The PDK used here is ASAP7 with modified .lib files: the timing, capacitance and power values were changed, while the .lef, .gds and wire RC files are unchanged. All results below are for the modified .lib, and differ from what the original PDK gives.

### src/rtl/rr_arbiter8.sv
// rr_arbiter8: eight-way round-robin arbiter with a registered one-hot grant and encoded index.
// Define RR_ARB_TIMEOUT_EN to force release of a grant after MAX_HOLD cycles.
module rr_arbiter8 #(
    parameter int MAX_HOLD = 16
) (
    input  logic       clk,
    input  logic       rst,
    input  logic       enable,
    input  logic [7:0] req,
    output logic [7:0] grant,
    output logic [2:0] grant_idx,
    output logic       grant_valid
);

    // state | meaning
    // IDLE  | nobody owns the resource; arbitrate when enabled and requested
    // OWNED | grant_idx owns the resource until it drops its request (or times out)
    typedef enum logic {
        IDLE  = 1'b0,
        OWNED = 1'b1
    } state_t;

    state_t     state;
    logic [2:0] ptr;
    logic [2:0] win_idx;
    logic       win_found;
    logic       owner_drop;
    logic       hold_expired;

    if (MAX_HOLD < 2 || MAX_HOLD > 255) begin : g_bad_max_hold
        $error("rr_arbiter8: MAX_HOLD must be in 2..255");
    end

    // Scan from the highest offset down so the lowest offset from ptr wins.
    always_comb begin
        win_idx   = ptr;
        win_found = 1'b0;
        for (int k = 7; k >= 0; k--) begin
            if (req[ptr + 3'(k)]) begin
                win_idx   = ptr + 3'(k);
                win_found = 1'b1;
            end
        end
    end

    assign owner_drop = ~req[grant_idx];

`ifdef RR_ARB_TIMEOUT_EN
    logic [7:0] hold_cnt;
    assign hold_expired = (hold_cnt == 8'(MAX_HOLD - 1));
`else
    assign hold_expired = 1'b0;
`endif

    always_ff @(posedge clk or posedge rst) begin
        if (rst) begin
            state       <= IDLE;
            grant       <= 8'h00;
            grant_idx   <= 3'd0;
            grant_valid <= 1'b0;
            ptr         <= 3'd0;
`ifdef RR_ARB_TIMEOUT_EN
            hold_cnt    <= 8'd0;
`endif
        end else begin
            case (state)
                IDLE: begin
                    if (enable && win_found) begin
                        state       <= OWNED;
                        grant       <= 8'd1 << win_idx;
                        grant_idx   <= win_idx;
                        grant_valid <= 1'b1;
`ifdef RR_ARB_TIMEOUT_EN
                        hold_cnt    <= 8'd0;
`endif
                    end
                end
                OWNED: begin
                    if (owner_drop || hold_expired) begin
                        state       <= IDLE;
                        grant       <= 8'h00;
                        grant_valid <= 1'b0;
                        ptr         <= grant_idx + 3'd1;
                    end
`ifdef RR_ARB_TIMEOUT_EN
                    else begin
                        hold_cnt <= hold_cnt + 8'd1;
                    end
`endif
                end
                default: begin
                    state       <= IDLE;
                    grant       <= 8'h00;
                    grant_valid <= 1'b0;
                end
            endcase
        end
    end

endmodule

### config.mk
export PLATFORM = asap7
export DESIGN_NAME = rr_arbiter8
export DESIGN_NICKNAME = d
export VERILOG_FILES = /design/src/rtl/rr_arbiter8.sv
export SDC_FILE = /design/constraint.sdc
export NUM_CORES = 1
export LEC_CHECK = 0
export BC_NLDM_LIB_FILES = /design/modified/asap7sc7p5t_AO_RVT_FF_nldm_211120.lib /design/modified/asap7sc7p5t_INVBUF_RVT_FF_nldm_220122.lib /design/modified/asap7sc7p5t_OA_RVT_FF_nldm_211120.lib /design/modified/asap7sc7p5t_SIMPLE_RVT_FF_nldm_211120.lib /design/modified/asap7sc7p5t_SEQ_RVT_FF_nldm_220123.lib
export BUFFER_PORTS_ARGS = -buffer_cell BUFx2_ASAP7_75t_R
export CORE_ASPECT_RATIO = 0.75
export CORE_UTILIZATION = 63
export CORNER = BC
export CTS_BUF_LIST = BUFx16f_ASAP7_75t_R
export DETAILED_ROUTE_END_ITERATION = 7
export PLACE_DENSITY = 0.87
export SYNTH_ARGS = -nofsm -noshare
export SYNTH_HDL_FRONTEND = slang
export SYNTH_SLANG_ARGS = --single-unit
### constraint.sdc
# times in ps, capacitances in fF
create_clock -name clk -period 550 [get_ports clk]
set_input_delay 110 -clock clk [delete_from_list [all_inputs] [get_ports clk]]
set_output_delay 110 -clock clk [all_outputs]
set_load 0.5 [all_outputs]
### asap7_excerpts/config.mk
# Excerpt of asap7/config.mk
# A value set with ?= is a default, which the design's own settings replace.
export DONT_USE_CELLS          = *x1p*_ASAP7* *xp*_ASAP7*
export DONT_USE_CELLS          += SDF* ICG*
export PLACE_DENSITY ?= 0.60
export MIN_ROUTING_LAYER       ?= M2
export MIN_CLK_ROUTING_LAYER   ?= M4
export MAX_ROUTING_LAYER       ?= M7
### asap7_excerpts/tech.lef
# Excerpt of asap7/lef/asap7_tech_1x_201209.lef
LAYER M2
  TYPE ROUTING ;
  DIRECTION HORIZONTAL ;
  WIDTH 0.018 ;
  PITCH 0.045 0.036 ;
END M2
LAYER M3
  TYPE ROUTING ;
  DIRECTION VERTICAL ;
  PITCH 0.036 ;
  WIDTH 0.018 ;
END M3
LAYER M4
  TYPE ROUTING ;
  DIRECTION HORIZONTAL ;
  PITCH 0.048 ;
  WIDTH 0.024 ;
END M4
LAYER M5
  TYPE ROUTING ;
  DIRECTION VERTICAL ;
  PITCH 0.048 ;
  WIDTH 0.024 ;
END M5
LAYER M6
  TYPE ROUTING ;
  DIRECTION HORIZONTAL ;
  PITCH 0.064 ;
  WIDTH 0.032 ;
END M6
LAYER M7
  TYPE ROUTING ;
  DIRECTION VERTICAL ;
  PITCH 0.064 ;
  WIDTH 0.032 ;
  TYPE ROUTING ;
  DIRECTION VERTICAL ;
END M7
# Excerpt of asap7/lef/asap7sc7p5t_28_R_1x_220121a.lef
SITE asap7sc7p5t
  CLASS CORE ;
  SIZE 0.054 BY 0.270 ;
END asap7sc7p5t
### asap7_excerpts/setRC.tcl
# Excerpt of asap7/setRC.tcl
# kohm/um and fF/um, for estimates until the routed wires are extracted.
set_layer_rc -layer M2 -resistance 4.62311E-02 -capacitance 1.84542E-01
set_layer_rc -layer M3 -resistance 3.63251E-02 -capacitance 1.53955E-01
set_layer_rc -layer M4 -resistance 2.03083E-02 -capacitance 1.89434E-01
set_layer_rc -layer M5 -resistance 1.93005E-02 -capacitance 1.71593E-01
set_layer_rc -layer M6 -resistance 1.18619E-02 -capacitance 1.76146E-01
set_layer_rc -layer M7 -resistance 1.25311E-02 -capacitance 1.47030E-01
set_wire_rc -signal -resistance 3.23151E-02 -capacitance 1.73323E-01
set_wire_rc -clock -resistance 5.13971E-02 -capacitance 1.44549E-01
### asap7_excerpts/modified/cells.lib
/* modified .lib (not the original values) */
/* Excerpt of the modified library that the flow read. It holds, for a selection of cell families,
   the type with the most instances after synthesis of run 1. It also covers part of the worst setup
   path after synthesis of run 1. Delay tables are given for some arcs of that path, cut to the rows
   and columns near its slews and loads. Where several tables fit an arc's edges, the slowest sets
   its delay; tables that set no delay on this path are left out. The other tables are samples, cut
   to their first index points. All files have the units and conditions of the first. Everything
   else is left out. */
/* /design/modified/asap7sc7p5t_AO_RVT_FF_nldm_211120.lib (modified) */
library (asap7sc7p5t_AO_RVT_FF_nldm_211120) {
  delay_model : table_lookup;
  capacitive_load_unit (1,ff);
  leakage_power_unit : "1pW";
  time_unit : "1ps";
  voltage_unit : "1V";
  nom_voltage : 0.77;
  lu_table_template (delay_template_7x7_x1) {
    variable_1 : input_net_transition;
    variable_2 : total_output_net_capacitance;
  }
  cell (AO21x1_ASAP7_75t_R) {
    area : 0.08748;
    leakage_power () {
      value : 99.2383;
    }
    pin (Y) {
      direction : output;
      function : "(A1 * A2) + (B)";
    }
    pin (A1) {
      direction : input;
      capacitance : 0.706809;
      rise_capacitance : 0.706809;
      fall_capacitance : 0.697221;
    }
    pin (A2) {
      direction : input;
      capacitance : 0.722957;
      rise_capacitance : 0.722957;
      fall_capacitance : 0.722761;
    }
    pin (B) {
      direction : input;
      capacitance : 0.723288;
      rise_capacitance : 0.714573;
      fall_capacitance : 0.723288;
    }
  }
  cell (AO32x2_ASAP7_75t_R) {
    area : 0.13122;
    pin (Y) {
      direction : output;
      function : "(A1 * A2 * A3) + (B1 * B2)";
      timing () {
        related_pin : "A2";
        timing_sense : positive_unate;
        timing_type : combinational;
        when : "(A1 * A3 * !B1 * !B2)";
        cell_rise (delay_template_7x7_x1) {
          index_1 ("10, 20, 40");
          index_2 ("1.44, 2.88");
          values ( \
            "24.88, 28.164", \
            "27.2401, 30.5142", \
            "31.1744, 34.5063" \
          );
        }
      }
    }
    pin (A1) {
      direction : input;
      capacitance : 0.640591;
      rise_capacitance : 0.635338;
      fall_capacitance : 0.640591;
    }
    pin (A2) {
      direction : input;
      capacitance : 0.53528;
      rise_capacitance : 0.53528;
      fall_capacitance : 0.531834;
    }
    pin (A3) {
      direction : input;
      capacitance : 0.589625;
      rise_capacitance : 0.589625;
      fall_capacitance : 0.585498;
    }
    pin (B1) {
      direction : input;
      capacitance : 0.555589;
      rise_capacitance : 0.555589;
      fall_capacitance : 0.555409;
    }
    pin (B2) {
      direction : input;
      capacitance : 0.505739;
      rise_capacitance : 0.505739;
      fall_capacitance : 0.500298;
    }
  }
}
/* /design/modified/asap7sc7p5t_INVBUF_RVT_FF_nldm_220122.lib (modified) */
library (asap7sc7p5t_INVBUF_RVT_FF_nldm_211120) {
  lu_table_template (delay_template_7x7_x1) {
    variable_1 : input_net_transition;
    variable_2 : total_output_net_capacitance;
  }
  cell (BUFx6f_ASAP7_75t_R) {
    area : 0.1458;
    leakage_power () {
      value : 500.986;
    }
    pin (Y) {
      direction : output;
      function : "A";
      timing () {
        related_pin : "A";
        timing_sense : positive_unate;
        timing_type : combinational;
        cell_rise (delay_template_7x7_x1) {
          index_1 ("5, 10");
          index_2 ("2.88, 5.76, 11.52");
          values ( \
            "9.94984, 11.4617, 14.0761", \
            "11.3521, 12.8563, 15.448" \
          );
        }
      }
    }
    pin (A) {
      direction : input;
      capacitance : 1.25317;
      rise_capacitance : 1.25317;
      fall_capacitance : 1.24984;
    }
  }
  cell (INVx1_ASAP7_75t_R) {
    area : 0.04374;
    leakage_power () {
      value : 46.9673;
    }
    pin (Y) {
      direction : output;
      function : "!A";
      timing () {
        related_pin : "A";
        timing_sense : negative_unate;
        timing_type : combinational;
        cell_rise (delay_template_7x7_x1) {
          index_1 ("5, 10, 20");
          index_2 ("0.72, 1.44");
          values ( \
            "5.61139, 7.74504", \
            "7.20825, 9.56193", \
            "9.46811, 12.5945" \
          );
        }
      }
    }
    pin (A) {
      direction : input;
      capacitance : 0.64953;
      rise_capacitance : 0.649494;
      fall_capacitance : 0.64953;
    }
  }
}
/* /design/modified/asap7sc7p5t_OA_RVT_FF_nldm_211120.lib (modified) */
library (asap7sc7p5t_OA_RVT_FF_nldm_211120) {
  lu_table_template (delay_template_7x7_x1) {
    variable_1 : input_net_transition;
    variable_2 : total_output_net_capacitance;
  }
  power_lut_template (power_template_7x7_x1) {
    variable_1 : input_transition_time;
    variable_2 : total_output_net_capacitance;
  }
  cell (OA211x2_ASAP7_75t_R) {
    area : 0.11664;
    leakage_power () {
      value : 156.015;
    }
    pin (Y) {
      direction : output;
      function : "(A1 * B * C) + (A2 * B * C)";
      timing () {
        related_pin : "B";
        timing_sense : positive_unate;
        timing_type : combinational;
        when : "(A1 * A2 * C)";
        cell_fall (delay_template_7x7_x1) {
          index_1 ("5, 10, 20");
          index_2 ("1.44, 2.88, 5.76");
          values ( \
            "36.055, 40.1142, 46.5623", \
            "38.2878, 42.3424, 48.8053", \
            "42.6979, 46.7583, 53.2237" \
          );
        }
      }
      internal_power () {
        related_pin : "C";
        when : "(!A1 * A2 * B)";
        rise_power (power_template_7x7_x1) {
          index_1 ("5, 10");
          index_2 ("1.44, 2.88");
          values ( \
            "0.367644, 0.377255", \
            "0.364235, 0.37352" \
          );
        }
      }
    }
    pin (A1) {
      direction : input;
      capacitance : 0.465403;
      rise_capacitance : 0.46151;
      fall_capacitance : 0.465403;
    }
    pin (A2) {
      direction : input;
      capacitance : 0.49056;
      rise_capacitance : 0.490258;
      fall_capacitance : 0.49056;
    }
    pin (B) {
      direction : input;
      capacitance : 0.375835;
      rise_capacitance : 0.375835;
      fall_capacitance : 0.37005;
    }
    pin (C) {
      direction : input;
      capacitance : 0.384644;
      rise_capacitance : 0.384644;
      fall_capacitance : 0.377662;
    }
  }
  cell (OAI21x1_ASAP7_75t_R) {
    area : 0.11664;
    pin (Y) {
      direction : output;
      function : "(!A1 * !A2) + (!B)";
      timing () {
        related_pin : "A1";
        timing_sense : negative_unate;
        timing_type : combinational;
        cell_rise (delay_template_7x7_x1) {
          index_1 ("20, 40");
          index_2 ("0.72, 1.44, 2.88");
          values ( \
            "16.4151, 19.704, 25.3201", \
            "21.2321, 25.5101, 32.7182" \
          );
        }
      }
    }
    pin (A1) {
      direction : input;
      capacitance : 1.06572;
      rise_capacitance : 1.06572;
      fall_capacitance : 1.05343;
    }
    pin (A2) {
      direction : input;
      capacitance : 0.927871;
      rise_capacitance : 0.926745;
      fall_capacitance : 0.927871;
    }
    pin (B) {
      direction : input;
      capacitance : 1.18585;
      rise_capacitance : 1.18531;
      fall_capacitance : 1.18585;
    }
  }
}
/* /design/modified/asap7sc7p5t_SIMPLE_RVT_FF_nldm_211120.lib (modified) */
library (asap7sc7p5t_SIMPLE_RVT_FF_nldm_250407) {
  lu_table_template (delay_template_7x7) {
    variable_1 : input_net_transition;
    variable_2 : total_output_net_capacitance;
  }
  power_lut_template (power_template_7x7) {
    variable_1 : input_transition_time;
    variable_2 : total_output_net_capacitance;
  }
  cell (AND2x2_ASAP7_75t_R) {
    area : 0.08748;
    cell_leakage_power : 167.243;
    leakage_power () {
      value : 167.243;
    }
    pin (Y) {
      direction : output;
      function : "(A * B)";
      timing () {
        related_pin : "A";
        timing_sense : positive_unate;
        timing_type : combinational;
        cell_fall (delay_template_7x7) {
          index_1 ("5, 10, 20");
          index_2 ("1.44, 2.88");
          values ( \
            "23.5144, 27.1017", \
            "26.2188, 29.8063", \
            "31.507, 35.0962" \
          );
        }
      }
    }
    pin (A) {
      direction : input;
      capacitance : 0.695598;
      rise_capacitance : 0.695598;
      fall_capacitance : 0.68171;
    }
    pin (B) {
      direction : input;
      capacitance : 0.709724;
      rise_capacitance : 0.708651;
      fall_capacitance : 0.709724;
    }
  }
  cell (AND4x2_ASAP7_75t_R) {
    area : 0.11664;
    pin (Y) {
      direction : output;
      function : "(A * B * C * D)";
      timing () {
        related_pin : "B";
        timing_sense : positive_unate;
        timing_type : combinational;
        cell_rise (delay_template_7x7) {
          index_1 ("20, 40");
          index_2 ("1.44, 2.88");
          values ( \
            "44.5844, 49.7775", \
            "50.5458, 55.8365" \
          );
        }
      }
    }
    pin (A) {
      direction : input;
      capacitance : 0.807923;
      rise_capacitance : 0.806595;
      fall_capacitance : 0.807923;
    }
    pin (B) {
      direction : input;
      capacitance : 0.75478;
      rise_capacitance : 0.75478;
      fall_capacitance : 0.741341;
    }
    pin (C) {
      direction : input;
      capacitance : 0.751981;
      rise_capacitance : 0.751981;
      fall_capacitance : 0.738107;
    }
    pin (D) {
      direction : input;
      capacitance : 0.773791;
      rise_capacitance : 0.773791;
      fall_capacitance : 0.758751;
    }
  }
  cell (NAND2x1_ASAP7_75t_R) {
    area : 0.08748;
    cell_leakage_power : 100.771;
    leakage_power () {
      value : 100.771;
    }
    pin (Y) {
      direction : output;
      function : "(!A) + (!B)";
      timing () {
        related_pin : "B";
        timing_sense : negative_unate;
        timing_type : combinational;
        cell_fall (delay_template_7x7) {
          index_1 ("5, 10");
          index_2 ("0.72, 1.44");
          values ( \
            "4.82564, 6.27916", \
            "5.90387, 7.64451" \
          );
        }
      }
      internal_power () {
        related_pin : "B";
        rise_power (power_template_7x7) {
          index_1 ("5, 10, 20");
          index_2 ("0.72, 1.44, 2.88");
          values ( \
            "0.424747, 0.464386, 0.500654", \
            "0.387394, 0.421785, 0.461786", \
            "0.374189, 0.394763, 0.422364" \
          );
        }
      }
    }
    pin (A) {
      direction : input;
      capacitance : 0.927923;
      rise_capacitance : 0.927923;
      fall_capacitance : 0.898967;
    }
    pin (B) {
      direction : input;
      capacitance : 0.929273;
      rise_capacitance : 0.927888;
      fall_capacitance : 0.929273;
    }
  }
  cell (NOR3x1_ASAP7_75t_R) {
    area : 0.16038;
    cell_leakage_power : 94.5491;
    leakage_power () {
      value : 94.5491;
    }
    pin (Y) {
      direction : output;
      function : "(!A * !B * !C)";
      timing () {
        related_pin : "A";
        timing_sense : negative_unate;
        timing_type : combinational;
        cell_rise (delay_template_7x7) {
          index_1 ("5, 10");
          index_2 ("0.72, 1.44");
          values ( \
            "7.00754, 9.16357", \
            "8.43075, 10.6157" \
          );
        }
      }
    }
    pin (A) {
      direction : input;
      capacitance : 1.24865;
      rise_capacitance : 1.24865;
      fall_capacitance : 1.24455;
    }
    pin (B) {
      direction : input;
      capacitance : 1.21495;
      rise_capacitance : 1.17208;
      fall_capacitance : 1.21495;
    }
    pin (C) {
      direction : input;
      capacitance : 1.18076;
      rise_capacitance : 1.13324;
      fall_capacitance : 1.18076;
    }
  }
  cell (OR3x1_ASAP7_75t_R) {
    area : 0.08748;
    cell_leakage_power : 88.0961;
    leakage_power () {
      value : 88.0961;
    }
    pin (Y) {
      direction : output;
      function : "(A) + (B) + (C)";
    }
    pin (A) {
      direction : input;
      capacitance : 0.568715;
      rise_capacitance : 0.568715;
      fall_capacitance : 0.567646;
    }
    pin (B) {
      direction : input;
      capacitance : 0.533473;
      rise_capacitance : 0.52327;
      fall_capacitance : 0.533473;
    }
    pin (C) {
      direction : input;
      capacitance : 0.562253;
      rise_capacitance : 0.550852;
      fall_capacitance : 0.562253;
    }
  }
  cell (OR3x2_ASAP7_75t_R) {
    area : 0.10206;
    pin (Y) {
      direction : output;
      function : "(A) + (B) + (C)";
      timing () {
        related_pin : "B";
        timing_sense : positive_unate;
        timing_type : combinational;
        cell_fall (delay_template_7x7) {
          index_1 ("10, 20");
          index_2 ("1.44, 2.88, 5.76");
          values ( \
            "36.9482, 41.2701, 48.2584", \
            "40.2705, 44.5807, 51.573" \
          );
        }
      }
    }
    pin (A) {
      direction : input;
      capacitance : 0.569477;
      rise_capacitance : 0.569477;
      fall_capacitance : 0.568576;
    }
    pin (B) {
      direction : input;
      capacitance : 0.533427;
      rise_capacitance : 0.523124;
      fall_capacitance : 0.533427;
    }
    pin (C) {
      direction : input;
      capacitance : 0.559765;
      rise_capacitance : 0.54842;
      fall_capacitance : 0.559765;
    }
  }
  cell (TIEHIx1_ASAP7_75t_R) {
    area : 0.04374;
    cell_leakage_power : 1.47024;
    leakage_power () {
      value : 1.47024;
    }
    pin (H) {
      direction : output;
      function : "1";
    }
  }
  cell (XNOR2x2_ASAP7_75t_R) {
    area : 0.16038;
    cell_leakage_power : 197.587;
    leakage_power () {
      value : 197.587;
    }
    pin (Y) {
      direction : output;
      function : "(A * B) + (!A * !B)";
      timing () {
        related_pin : "A";
        timing_sense : non_unate;
        timing_type : combinational;
        cell_rise (delay_template_7x7) {
          index_1 ("5, 10");
          index_2 ("1.44, 2.88, 5.76");
          values ( \
            "18.2471, 20.2424, 23.8247", \
            "19.2638, 21.2639, 24.8426" \
          );
        }
      }
    }
    pin (A) {
      direction : input;
      capacitance : 1.17964;
      rise_capacitance : 1.17265;
      fall_capacitance : 1.17964;
    }
    pin (B) {
      direction : input;
      capacitance : 1.10563;
      rise_capacitance : 1.10563;
      fall_capacitance : 1.00086;
    }
  }
}
/* /design/modified/asap7sc7p5t_SEQ_RVT_FF_nldm_220123.lib (modified) */
library (asap7sc7p5t_SEQ_RVT_FF_nldm_220123) {
  lu_table_template (delay_template_7x7) {
    variable_1 : input_net_transition;
    variable_2 : total_output_net_capacitance;
  }
  power_lut_template (passive_power_template_7x1) {
    variable_1 : input_transition_time;
  }
  cell (DFFASRHQNx1_ASAP7_75t_R) {
    area : 0.37908;
    leakage_power () {
      value : 240.245;
    }
    pin (QN) {
      direction : output;
      function : "IQN";
      timing () {
        related_pin : "CLK";
        timing_sense : non_unate;
        timing_type : rising_edge;
        cell_rise (delay_template_7x7) {
          index_1 ("5, 10");
          index_2 ("0.72, 1.44");
          values ( \
            "44.7021, 48.9757", \
            "46.5354, 50.8212" \
          );
        }
      }
    }
    pin (CLK) {
      direction : input;
      capacitance : 0.412585;
      rise_capacitance : 0.412585;
      fall_capacitance : 0.412426;
      internal_power () {
        when : "(!D * !RESETN * !SETN * !QN)";
        rise_power (passive_power_template_7x1) {
          index_1 ("5, 10, 20");
          values ( \
            "0.36126, 0.356033, 0.35097" \
          );
        }
      }
    }
    pin (D) {
      direction : input;
      capacitance : 0.511212;
      rise_capacitance : 0.511212;
      fall_capacitance : 0.508819;
    }
    pin (RESETN) {
      direction : input;
      capacitance : 0.658385;
      rise_capacitance : 0.658385;
      fall_capacitance : 0.656248;
    }
    pin (SETN) {
      direction : input;
      capacitance : 0.954857;
      rise_capacitance : 0.95293;
      fall_capacitance : 0.954857;
    }
    ff (IQN,IQNN) {
      clear : "!SETN";
      clocked_on : "CLK";
      next_state : "!D";
      preset : "!RESETN";
    }
  }
}
Results with the modified .lib:
### Word-level counts from Yosys, hierarchy flattened

Cells that the tools add are included.

* flip-flop bits (word level): 16
* latch bits: 0
* RAM bits: 0
* ROM bits: 0
* input bits: 11
* word-level logic and storage cells: 74
* memories kept: 0

* $add $sub $neg: 8
* multiply operators: 0
* div/mod/pow operators: 0
* order comparisons: 9
* eq/ne operators: 2
* shifts and indexed selects: 1
* multiplexer cells: 43
* bitwise gates (word level): 2
* reduce and logical (&&, ||, !) cells: 4

Operators by type and width (count)
* $lt A3 B4 Y1 const B: 9
* $bmux W1 S3: 9
* $mux W3: 8
* $mux W1: 21
* $mux W8: 2
* $pmux W8 S2: 1
* $add A3 B3 Y3 const B: 4
* $shl A1 B3 Y8 const A: 1
* $add A3 B1 Y3 const B: 2
* $add A3 B2 Y3 const B: 2
* $reduce_and A2 Y1: 3
* $ne A2 B2 Y1 const B: 2
* $pmux W1 S2: 2
* $not A1 Y1: 2
* $logic_and A1 B1 Y1: 1

### Longest topological paths before layout

Gate-level depths: netlist of run 1.

* depth in word-level cells: 14
* depth in mapped cells: 10
* gate-level depth less buffers: 8

### Worst setup path before layout of run 1

OpenSTA, ideal clock, no wires.

* path type: input -> register
* from: in req[1]
* to: reg grant[1]
* data arrival time: 363.1 ps
* setup slack: 168.8 ps
* stages on the path: 8
* path buffers: 0
* path through: NAND2x1 > OA211x2 > OR3x2 > AND2x2 > OA211x2 > OAI21x1 > AND4x2 > AO32x2

* cells in the longest elaborated chain, start to end: 13
* elaborated cells on any way between the ends: 41
* those cells by class: eq/ne (2); shift (1); mux (36); reduce/logical (2)

RTL lines
* start, declared: line 9 `input logic [7:0] req,`
* $bmux W1 S3: line 39 `if (req[ptr + 3'(k)]) begin`
* $mux W1 (implied by the code): line 39
* $mux W3 / $mux W1 (equally long branches) (8 in series): line 39
* $shl A1 B3 Y8 / $logic_and A1 B1 Y1 (equally long branches): line 70, 68
* $mux W8 / $ne A2 B2 Y1 (equally long branches)
* $pmux W8 S2 / $reduce_and A2 Y1 (equally long branches)
* end signal, assigned: line 70 `grant <= 8'd1 << win_idx;`
* end, declared: line 10 `output logic [7:0] grant,`

Several ways; a longest one is shown, not always the timed one. The select of a mux whose other input is x is not followed.
A chain may end at the register's enable or synchronous reset.

### Worst setup path after layout of run 1

* from: reg ptr[0]
* to: reg grant[1]

* cells in the longest elaborated chain, start to end: 14
* elaborated cells on any way between the ends: 45
* those cells by class: add/sub (7); eq/ne (1); shift (1); mux (34); reduce/logical (2)

RTL lines
* start, declared: line 24 `logic [2:0] ptr;`
* start signal, assigned: line 83 `ptr <= grant_idx + 3'd1;`
* $add A3 B3 Y3: line 39, 40
* $bmux W1 S3: line 39
* $mux W1 (implied by the code): line 39
* $mux W3 / $mux W1 (equally long branches) (8 in series): line 39
* $shl A1 B3 Y8 / $logic_and A1 B1 Y1 (equally long branches): line 70, 68
* $mux W8 / $ne A2 B2 Y1 (equally long branches)
* $pmux W8 S2 / $reduce_and A2 Y1 (equally long branches)

Several ways; a longest one is shown, not always the timed one. The select of a mux whose other input is x is not followed.

### Use of the excerpt's cells after synthesis of run 1

Instances and area
* INVx1: count 25, total area 1.094 um^2
* OA211x2: count 24, total area 2.799 um^2
* NAND2x1: count 19, total area 1.662 um^2
* DFFASRHQNx1: count 16, total area 6.065 um^2
* AO21x1: count 14, total area 1.225 um^2
* OR3x1: count 14, total area 1.225 um^2
* NOR3x1: count 7, total area 1.123 um^2
* AND2x2: count 7, total area 0.612 um^2
* XNOR2x2: count 6, total area 0.962 um^2
* OAI21x1: count 5, total area 0.583 um^2
* BUFx6f: count 4, total area 0.583 um^2
* OR3x2: count 3, total area 0.306 um^2
* AO32x2: count 1, total area 0.131 um^2
* AND4x2: count 1, total area 0.117 um^2
* TIEHIx1: count 1, total area 0.044 um^2
* other types (20): count 53, total area 5.905 um^2
* total: count 200, total area 24.436 um^2

### Slew, load and delay along the worst setup path after synthesis of run 1

OpenSTA, ideal clock, no wires.

* path type: input -> register
* input arrival: 110.0 ps

Arcs
* NAND2x1: arc B -> Y, transitions rise -> fall, slew at the input 0.0 ps, fanout 2, load capacitance 0.91 fF, arc delay 4.1 ps, output arrival 114.1 ps
* OA211x2: arc B -> Y, transitions fall -> fall, slew at the input 7.1 ps, fanout 3, load capacitance 2.28 fF, arc delay 39.4 ps, output arrival 153.4 ps
* OR3x2: arc B -> Y, transitions fall -> fall, slew at the input 18.9 ps, fanout 4, load capacitance 2.38 fF, arc delay 42.7 ps, output arrival 196.2 ps
* AND2x2: arc A -> Y, transitions fall -> fall, slew at the input 18.7 ps, fanout 2, load capacitance 1.04 fF, arc delay 29.8 ps, output arrival 226.0 ps
* OA211x2: arc B -> Y, transitions fall -> fall, slew at the input 10.5 ps, fanout 4, load capacitance 3.40 fF, arc delay 43.7 ps, output arrival 269.7 ps
* OAI21x1: arc A1 -> Y, transitions fall -> rise, slew at the input 22.8 ps, fanout 1, load capacitance 0.75 fF, arc delay 17.3 ps, output arrival 286.9 ps
* AND4x2: arc B -> Y, transitions rise -> rise, slew at the input 20.3 ps, fanout 5, load capacitance 2.86 fF, arc delay 49.8 ps, output arrival 336.7 ps
* AO32x2: arc A2 -> Y, transitions rise -> rise, slew at the input 26.6 ps, fanout 1, load capacitance 0.51 fF, arc delay 26.4 ps, output arrival 363.1 ps

* data arrival time: 363.1 ps
* data required time: 532.0 ps
* setup slack: 168.8 ps

Results with the modified .lib:
==> run summary, run 1 <==
maxcap violations = 0
Rows = 19
Crit Path Max Fanout = 19
layout cell share with drive strength beyond 1 = 0.378
placed insts = 267
Warnings, synthesis = 1
distinct cell type count after synthesis = 35
detail-routed net length per standard cell = 1.97 µm
clock root cell = BUFx16f
Post-Layout Cell Count = 271
clock sinks = 16
Max stage delay on crit path = 101 ps
RSZ-0062 raised after global routing = no
CTS clk-pin slew, worst paths = 6 ps
Initial DRC Count = 63
DRC Markers = 0
CP Launch Type = flip-flop
Final Hold Viols = 0
crit path max-delay cell type = DFFASRHQNx1
Ant. Diodes = 0
WHS = 55.3 ps
Chip Height = 7.39 µm
synthesized area = 24.4 µm²
DP HPWL = 407 µm
CORE AREA = 36.6 µm²
post-DR vias/cell = 7.74
post-CTS setup buffer count = 0
die area = 67.9 µm²
worst skew pair latency = 25 ps
Pins Over Slew Limit = 0
status = finished clean
post-route ant nets = 0
gr usage total = 0.0998
first-pass detailed-route iteration total = 3
WL M3 = 261 µm
fmax = 2300 MHz
synthesized instance count = 200
P&R area growth vs syn = 14.3%
M2 Routed Length = 187 µm
IO Pins = 23
largest net degree at the start of global routing = 37
dominant synthesized flop cell = DFFASRHQNx1
sequential area share after synthesis = 0.248
Vias = 2097
CTS tree = done
total grt overflow = 0
setup TNS = 0 ps
Nets = 245
M4 wire len = 65 µm
Crit path max-delay family = simple AND/OR/NAND/NOR gates
Crit path arrival time = 442 ps
CTS Hold Bufs = 0
critical path cell sequence = OA211x2, OR3x1, AND2x2, AND5x1, AOI21x1, AND4x2, AO32x2
asr flop ratio synth = 1.00
Max transition margin = 0.588
Hold Crit Class = reg -> reg
Routability Congestion = 0.563
Worst EP required = 557 ps
first-pass GRT wire length = 874 µm
hold path start = grant[7]$_DFFE_PP0P_
crit share post-route = 0.791
WP buf/inv = 0
number of gates resized after cts = 0
worst setup path startpoint = ptr[0]$_DFFE_PP0P_
Post-Route WL = 534 µm
Die Wd = 9.19 µm
IO Port Bufs = 22
Synth Register Bits = 16
Setup Viol. Count Final = 0
number of global-route vias before repair = 1872
CTS Buffer Depth = 2
Avg Cell Area, Syn = 0.122 µm²
Slew @ Worst Pin = 132 ps
min Tclk post-route = 435 ps
Crit. End Element = flip-flop
Clock Skews = 1.13 ps
Initial Util = 0.668
r2r startpoint = ptr[0]$_DFFE_PP0P_
kind of critical path = reg -> reg
H-tree Lvls = 1
CTS Buf Count = 3
-- worst min-delay path: cells and delay by family (launching register included) --
kind	cells	cell delay, ps
AOI/OAI and AO/OA	1	17
DFF	1	44
buffers and inverters	1	8
-- synth_stat cells, drive strengths merged, types with 2 or more instances --
master | number | area share
NOR3 | 7 | 0.046
OA21 | 10 | 0.042
INV | 26 | 0.048
XOR2 | 2 | 0.013
AND2 | 8 | 0.031
BUF | 9 | 0.039
NOR2 | 3 | 0.011
AND4 | 3 | 0.013
OR2 | 2 | 0.0072
OR3 | 17 | 0.063
OAI21 | 5 | 0.024
AO32 | 8 | 0.039
OA31 | 2 | 0.018
AOI21 | 7 | 0.033
AND3 | 3 | 0.011
AND5 | 2 | 0.0095
DFFASRHQN | 16 | 0.25
AO21 | 15 | 0.054
XNOR2 | 6 | 0.039
OA211 | 24 | 0.11
NAND2 | 19 | 0.068
-- kinds of logic (layout without fill, tap and decap cells) --
logic type | Yosys count | in the layout | synth area share
compound gates | 74 | 74 | 0.342
flops | 16 | 16 | 0.248
other cells | 1 | 16 | 0.00179
xor+xnor | 8 | 8 | 0.0525
simple gates | 66 | 66 | 0.268
buf+inv | 35 | 53 | 0.0877
-- area by class of cell --
| class | count | area, µm² |
|---|---|---|
| timing repair buffer | 23 | 1.69 |
| tap | 38 | 1.11 |
| multi-input combinational | 148 | 16.2 |
| fill | 185 | 8.63 |
| inverter | 26 | 1.18 |
| tie | 16 | 0.700 |
| clock buffer | 3 | 0.962 |
| clock inverter | 1 | 0.0437 |
| sequential | 16 | 6.07 |
-- cell usage in the layout, fill, tap and decap left out, drive strengths merged, types with 3 or more instances in the layout --
cell type / netlist / layout
AND2: 8 / 8
AND3: 3 / 3
AND4: 3 / 3
AO21: 15 / 15
AO32: 8 / 8
AOI21: 7 / 7
BUF: 9 / 26
DFFASRHQN: 16 / 16
INV: 26 / 27
NAND2: 19 / 19
NOR2: 3 / 3
NOR3: 7 / 7
OA21: 10 / 10
OA211: 24 / 24
OAI21: 5 / 5
OR3: 17 / 17
TIEHI: 1 / 16
XNOR2: 6 / 6
-- final timing paths --
path,end,slack (ps),cells after the start
min in group asynchronous,grant_idx[0]$_DFFE_PP0P_,99,2
setup reg to reg,grant[1]$_DFFE_PP0P_,115,7
setup / recovery,grant[1]$_DFFE_PP0P_,115,7
hold reg to reg,grant[7]$_DFFE_PP0P_,55,2
hold / removal,grant[7]$_DFFE_PP0P_,55,2
max in group asynchronous,grant[2]$_DFFE_PP0P_,432,2
-- routing by layer --
layer,part of all wire,vias to the layer above,global-route usage
M4,0.12,16,0.0224
M3,0.49,193,0.207
M6,0,0,0
M7,0,-,0
M5,0.037,0,0.0252
M2,0.35,1109,0.230
M1,-,779,-
-- through the flow --
| stage | worst slack, ps | cell area, µm² | util |
|---|---|---|---|
| after floorplan | 169 | 25.1 | - |
| after global placement | 131 | 26.9 | 0.736 |
| after detailed placement | 121 | 26.9 | 0.736 |
| after CTS | 119 | 27.9 | 0.764 |
| after global routing | 107 | 27.9 | 0.764 |
| final | 115 | 27.9 | 0.764 |
-- state kept, by name (all words and copies together), names as in the netlist --
| signal | flops |
|---|---|
| state | 1 |
| ptr | 3 |
| grant | 8 |
| grant_idx | 3 |
| grant_valid | 1 |
Power of run 1 is not shown: default switching activity piles up to over one toggle a cycle in this logic, so the estimate is an artifact.
==> run 2, diff against run 1 <==
--- a/config.mk
+++ b/config.mk
@@ -8,11 +8,11 @@
 export BC_NLDM_LIB_FILES = /design/modified/asap7sc7p5t_AO_RVT_FF_nldm_211120.lib /design/modified/asap7sc7p5t_INVBUF_RVT_FF_nldm_220122.lib /design/modified/asap7sc7p5t_OA_RVT_FF_nldm_211120.lib /design/modified/asap7sc7p5t_SIMPLE_RVT_FF_nldm_211120.lib /design/modified/asap7sc7p5t_SEQ_RVT_FF_nldm_220123.lib
 export BUFFER_PORTS_ARGS = -buffer_cell BUFx2_ASAP7_75t_R
 export CORE_ASPECT_RATIO = 0.75
-export CORE_UTILIZATION = 63
+export CORE_UTILIZATION = 59
 export CORNER = BC
 export CTS_BUF_LIST = BUFx16f_ASAP7_75t_R
 export DETAILED_ROUTE_END_ITERATION = 7
-export PLACE_DENSITY = 0.87
+export PLACE_DENSITY = 0.82
 export SYNTH_ARGS = -nofsm -noshare
 export SYNTH_HDL_FRONTEND = slang
 export SYNTH_SLANG_ARGS = --single-unit
==> constraint.sdc (replaced) <==
# times in ps, capacitances in fF
create_clock -name clk -period 448 [get_ports clk]
set_input_delay 89.6 -clock clk [delete_from_list [all_inputs] [get_ports clk]]
set_output_delay 89.6 -clock clk [all_outputs]
set_load 0.5 [all_outputs]
Results with the modified .lib:
==> run summary, run 2 (synthesis results as in run 1) <==
Vias = 2046 (-2.4%)
min Tclk post-route = 394 ps (-40.7 ps)
hold path start = grant[2]$_DFFE_PP0P_
crit share post-route = 0.880 (+0.0894)
most common cell after layout, fill and taps aside = INVx1
GR Util M2 = 0.222 (-0.00731)
worst skew pair latency = 24 ps (about the same)
gr usage total = 0.0892 (-0.0106)
Final Hold Viols = 0 (unchanged)
Slew @ Worst Pin = 92.5 ps (-39.4 ps)
Design Area, Final = 28.1 µm² (+0.68%)
H-tree Lvls = 1 (unchanged)
status = finished clean
layout cell share with drive strength beyond 1 = 0.385 (+0.00693)
crit path max-delay cell type = DFFASRHQNx1
Rows = 20 (+1)
number of gates resized after cts = 0 (unchanged)
M3 GRT Util = 0.170 (-0.0369)
Hold Crit Class = reg -> reg
CTS Buffer Depth = 2 (unchanged)
GR peak layer = M2
post-CTS setup buffer count = 0 (unchanged)
pre-CTS setup slack = 55.3 ps (-66.1 ps)
CTS tree = done
clock root cell = BUFx16f
kind of critical path = reg -> reg
setup TNS = 0 ps (unchanged)
DP HPWL = 399 µm (-2.1%)
Chip Height = 7.57 µm (+2.4%)
DRC Markers = 0 (unchanged)
RSZ-0062 raised after global routing = no
post-route ant nets = 0 (unchanged)
detail-routed net length per standard cell = 1.81 µm (-8.1%)
first-pass detailed-route iteration total = 4 (+1)
register area = 6.07 µm² (unchanged)
Initial DRC Count = 54 (-14%)
R2R Setup Slk = 54 ps (-61 ps)
Setup Viol. Count Final = 0 (unchanged)
Nets = 247 (+0.82%)
critical path cell sequence = INVx4, OA211x2, OR3x2, AND2x2, AND5x1, AOI21x1, AND4x2, AO32x2
CTS Buf Count = 3 (unchanged)
Worst EP required = 455 ps (-102 ps)
Crit path arrival time = 401 ps (-41 ps)
first-pass GRT wire length = 834 µm (-4.6%)
CTS clk-pin slew, worst paths = 6 ps (about the same)
Crit. End Element = flip-flop
Layout fillers = 209 (+13%)
dpl cell area = 27.2 µm² (+0.87%)
Largest regs = grant: 8 flops, grant_idx: 3 flops, ptr: 3 flops
largest net degree at the start of global routing = 37 (unchanged)
number of global-route vias before repair = 1804 (-3.6%)
total grt overflow = 0 (unchanged)
r2r startpoint = ptr[0]$_DFFE_PP0P_
die area = 71.4 µm² (+5.1%)
P&R area growth vs syn = 15.1%
worst setup path startpoint = ptr[0]$_DFFE_PP0P_
CORE AREA = 39.9 µm² (+9.3%)
Ant. Diodes = 0 (unchanged)
Crit Path Max Fanout = 12 (-7)
Setup WS post-layout = 53.6 ps (-61.3 ps)
Die Wd = 9.43 µm (+2.6%)
Clock Skews = 1.25 ps (+0.119 ps)
maxcap violations = 0 (unchanged)
most frequent cells in the layout = 25 x INVx1, 24 x OA211x2, 22 x BUFx2
Multi-input gate area = 16.2 µm² (unchanged)
largest register by flop count = grant
Initial Util = 0.612 (-0.0566)
grt M4 use = 0.0196 (-0.00286)
IO Pins = 23 (unchanged)
Pins Over Slew Limit = 0 (unchanged)
WHS = 54.8 ps (-0.449 ps)
Routability Congestion = 0.549 (-2.5%)
max FFs per register = 8 (unchanged)
fmax = 2540 MHz (+10%)
IO Port Bufs = 22 (unchanged)
Max stage delay on crit path = 78 ps (-23 ps)
post-DR vias/cell = 7.47 (-3.5%)
CP Launch Type = flip-flop
Post-Route WL = 496 µm (-7.1%)
CTS Hold Bufs = 0 (unchanged)
clock sinks = 16 (unchanged)
Max transition margin = 0.711 (+0.123)
[run 2: worst paths after layout]
path,to,cells past startpoint
min reg2reg,grant[2]$_DFFE_PP0P_,2
min in group asynchronous,grant_idx[2]$_DFFE_PP0P_,2
max,grant[1]$_DFFE_PP0P_,8
max in group asynchronous,grant[2]$_DFFE_PP0P_,2
max reg2reg,grant[1]$_DFFE_PP0P_,8
min,grant[2]$_DFFE_PP0P_,2
[run 2: stage by stage]
step                std cells   util
finish                    274  0.704
floorplan                 215      -
CTS                       274  0.704
detailed placement        271  0.680
global placement          271  0.680
global route              274  0.704
[run 2: critical path: cells and delay by family (launching register included)]
family                 cells  cell delay [ps]
and+or+nand+nor            4              172
AOI/OAI and AO/OA          3              104
DFF                        1               78
buffers and inverters      1               20
[run 2: area by class of cell]
type	count	share of cell area
flip-flops and latches	16	0.216
multi-input cells	148	0.575
repair buffers	25	0.0664
tie cells	16	0.0249
clock buffers	3	0.0342
inverters	26	0.0420
well taps	40	0.0415
[run 2: layer usage]
layer	vias up	wire length [µm]
M6	0	0
M2	1103	193
M5	0	11
M7	-	0
M1	782	-
M3	142	229
M4	19	61
Power of run 2 is left out for the same reason.
==> run 3, diff against run 2 <==
--- a/config.mk
+++ b/config.mk
@@ -7,7 +7,7 @@
 export LEC_CHECK = 0
 export BC_NLDM_LIB_FILES = /design/modified/asap7sc7p5t_AO_RVT_FF_nldm_211120.lib /design/modified/asap7sc7p5t_INVBUF_RVT_FF_nldm_220122.lib /design/modified/asap7sc7p5t_OA_RVT_FF_nldm_211120.lib /design/modified/asap7sc7p5t_SIMPLE_RVT_FF_nldm_211120.lib /design/modified/asap7sc7p5t_SEQ_RVT_FF_nldm_220123.lib
 export BUFFER_PORTS_ARGS = -buffer_cell BUFx2_ASAP7_75t_R
-export CORE_ASPECT_RATIO = 0.75
+export CORE_ASPECT_RATIO = 1.25
 export CORE_UTILIZATION = 59
 export CORNER = BC
 export CTS_BUF_LIST = BUFx16f_ASAP7_75t_R
Results with the modified .lib:
==> run summary, run 3 (synthesis results as in run 1) <==
r2r startpoint = ptr[1]$_DFFE_PP0P_
most frequent cells in the layout = 26 x INVx1, 24 x OA211x2, 22 x BUFx2
Setup Viol. Count Final = 0 (unchanged)
detail-routed net length per standard cell = 1.67 µm (-8.0%)
crit share post-route = 0.861 (-0.0193)
post-CTS setup buffer count = 0 (unchanged)
max FFs per register = 8 (unchanged)
DP HPWL = 397 µm (-0.38%)
RSZ-0062 raised after global routing = no
number of gates resized after cts = 0 (unchanged)
WL M3 = 286 µm (+25%)
R2R Setup Slk = 62 ps (+9 ps)
IO Pins = 23 (unchanged)
CTS Buffer Depth = 2 (unchanged)
setup TNS = 0 ps (unchanged)
die area = 71.3 µm² (-0.15%)
Initial Util = 0.608 (-0.00355)
fmax = 2590 MHz (+2.2%)
R2R depth = 9 (+1)
placed insts = 283 (+4.4%)
Largest regs = grant: 8 flops, grant_idx: 3 flops, ptr: 3 flops
Nets = 247 (unchanged)
min Tclk post-route = 386 ps (-8.65 ps)
gr usage total = 0.0834 (-0.00584)
CTS Buf Count = 3 (unchanged)
M4 wire len = 35 µm (-43%)
kind of critical path = reg -> reg
CTS clk-pin slew, worst paths = 6 ps (about the same)
most common cell after layout, fill and taps aside = INVx1
Vias = 1975 (-3.5%)
Layout fillers = 236 (+13%)
clock root cell = BUFx16f
Post-Route WL = 478 µm (-3.6%)
Slew @ Worst Pin = 84.6 ps (-7.91 ps)
largest net degree at the start of global routing = 37 (unchanged)
CTS Hold Bufs = 0 (unchanged)
Crit. End Element = flip-flop
Hold Crit Class = reg -> reg
Worst EP required = 454 ps (about the same)
H-tree Lvls = 1 (unchanged)
Final Hold Viols = 0 (unchanged)
post-DR vias/cell = 6.88 (-7.8%)
Post-Layout Cell Count = 287 (+4.7%)
maxcap violations = 0 (unchanged)
status = finished clean
M2 Routed Length = 147 µm (-24%)
CTS tree = done
CP Launch Type = flip-flop
Crit path arrival time = 392 ps (-9 ps)
Clock Skews = 1.40 ps (+0.151 ps)
CORE AREA = 40.2 µm² (+0.58%)
worst skew pair latency = 24 ps (about the same)
Rows = 26 (+30%)
IO Port Bufs = 22 (unchanged)
DRC Markers = 0 (unchanged)
largest register by flop count = grant
Multi-input gate area = 16.2 µm² (unchanged)
worst setup path startpoint = ptr[1]$_DFFE_PP0P_
crit path to = grant[1]$_DFFE_PP0P_
Pins Over Slew Limit = 0 (unchanged)
total grt overflow = 0 (unchanged)
P&R area growth vs syn = 16.7%
Max transition margin = 0.736 (+0.0247)
register area = 6.07 µm² (unchanged)
layout cell share with drive strength beyond 1 = 0.383 (-0.00164)
end of the worst register-to-register path = grant[1]$_DFFE_PP0P_
Initial DRC Count = 45 (-17%)
Die Wd = 7.76 µm (-18%)
Top Layer Used = M5
first-pass detailed-route iteration total = 4 (unchanged)
Routability Congestion = 0.532 (-3.1%)
Chip Height = 9.20 µm (+21%)
Crit Path Max Fanout = 36 (+24)
clock sinks = 16 (unchanged)
post-route ant nets = 0 (unchanged)
number of global-route vias before repair = 1799 (-0.28%)
first-pass GRT wire length = 774 µm (-7.2%)
Ant. Diodes = 0 (unchanged)
==> run 3: worst min path at each step <==
stage | slack (ps) | end | startpoint | depth (start not counted)
floorplan | 54 | grant[0]$_DFFE_PP0P_ | grant[0]$_DFFE_PP0P_ | 2
global placement | 55 | grant[6]$_DFFE_PP0P_ | grant[6]$_DFFE_PP0P_ | 2
detailed placement | 55 | grant[6]$_DFFE_PP0P_ | grant[6]$_DFFE_PP0P_ | 2
CTS | 55 | grant[4]$_DFFE_PP0P_ | grant[4]$_DFFE_PP0P_ | 2
global route | 57 | grant[7]$_DFFE_PP0P_ | grant[7]$_DFFE_PP0P_ | 2
finish | 55 | grant[4]$_DFFE_PP0P_ | grant[4]$_DFFE_PP0P_ | 2
==> run 3: metal layers <==
metal,global-route usage,vias to the layer above
M1,-,783
M2,0.156,1082
M3,0.206,100
M4,0.0125,10
M5,0.0204,0
M6,0,0
M7,0,-
==> run 3: critical path, cell delays in order (launching register included) <==
cell and delay [ps]:
DFFASRHQNx1 45, BUFx3 28, AND2x2 48, XNOR2x2 26, OR3x1 28, OA21x2 26, OA211x2 52, OAI21x1 19
AND4x2 52, AO32x2 28
==> run 3: stage by stage <==
stage               hold WS, ps  setup WS [ps]  area [µm²]  utilization
floorplan                  53.9           87.2        25.1            -
global placement           54.7           62.9        27.5        0.685
detailed placement         55.0           60.4        27.5        0.685
CTS                        55.4           71.5        28.5        0.710
global route               57.3           58.0        28.5        0.710
finish                     54.8           62.2        28.5        0.710
==> run 3: area by class of cell <==
class / count / area share
sequential: 16 / 0.213
timing repair buffer: 25 / 0.0654
multi-input combinational: 148 / 0.567
tap: 52 / 0.0532
inverter: 26 / 0.0414
clock buffer: 3 / 0.0337
tie: 16 / 0.0245
clock inverter: 1 / 0.00153
Power of run 3 is left out for the same reason.
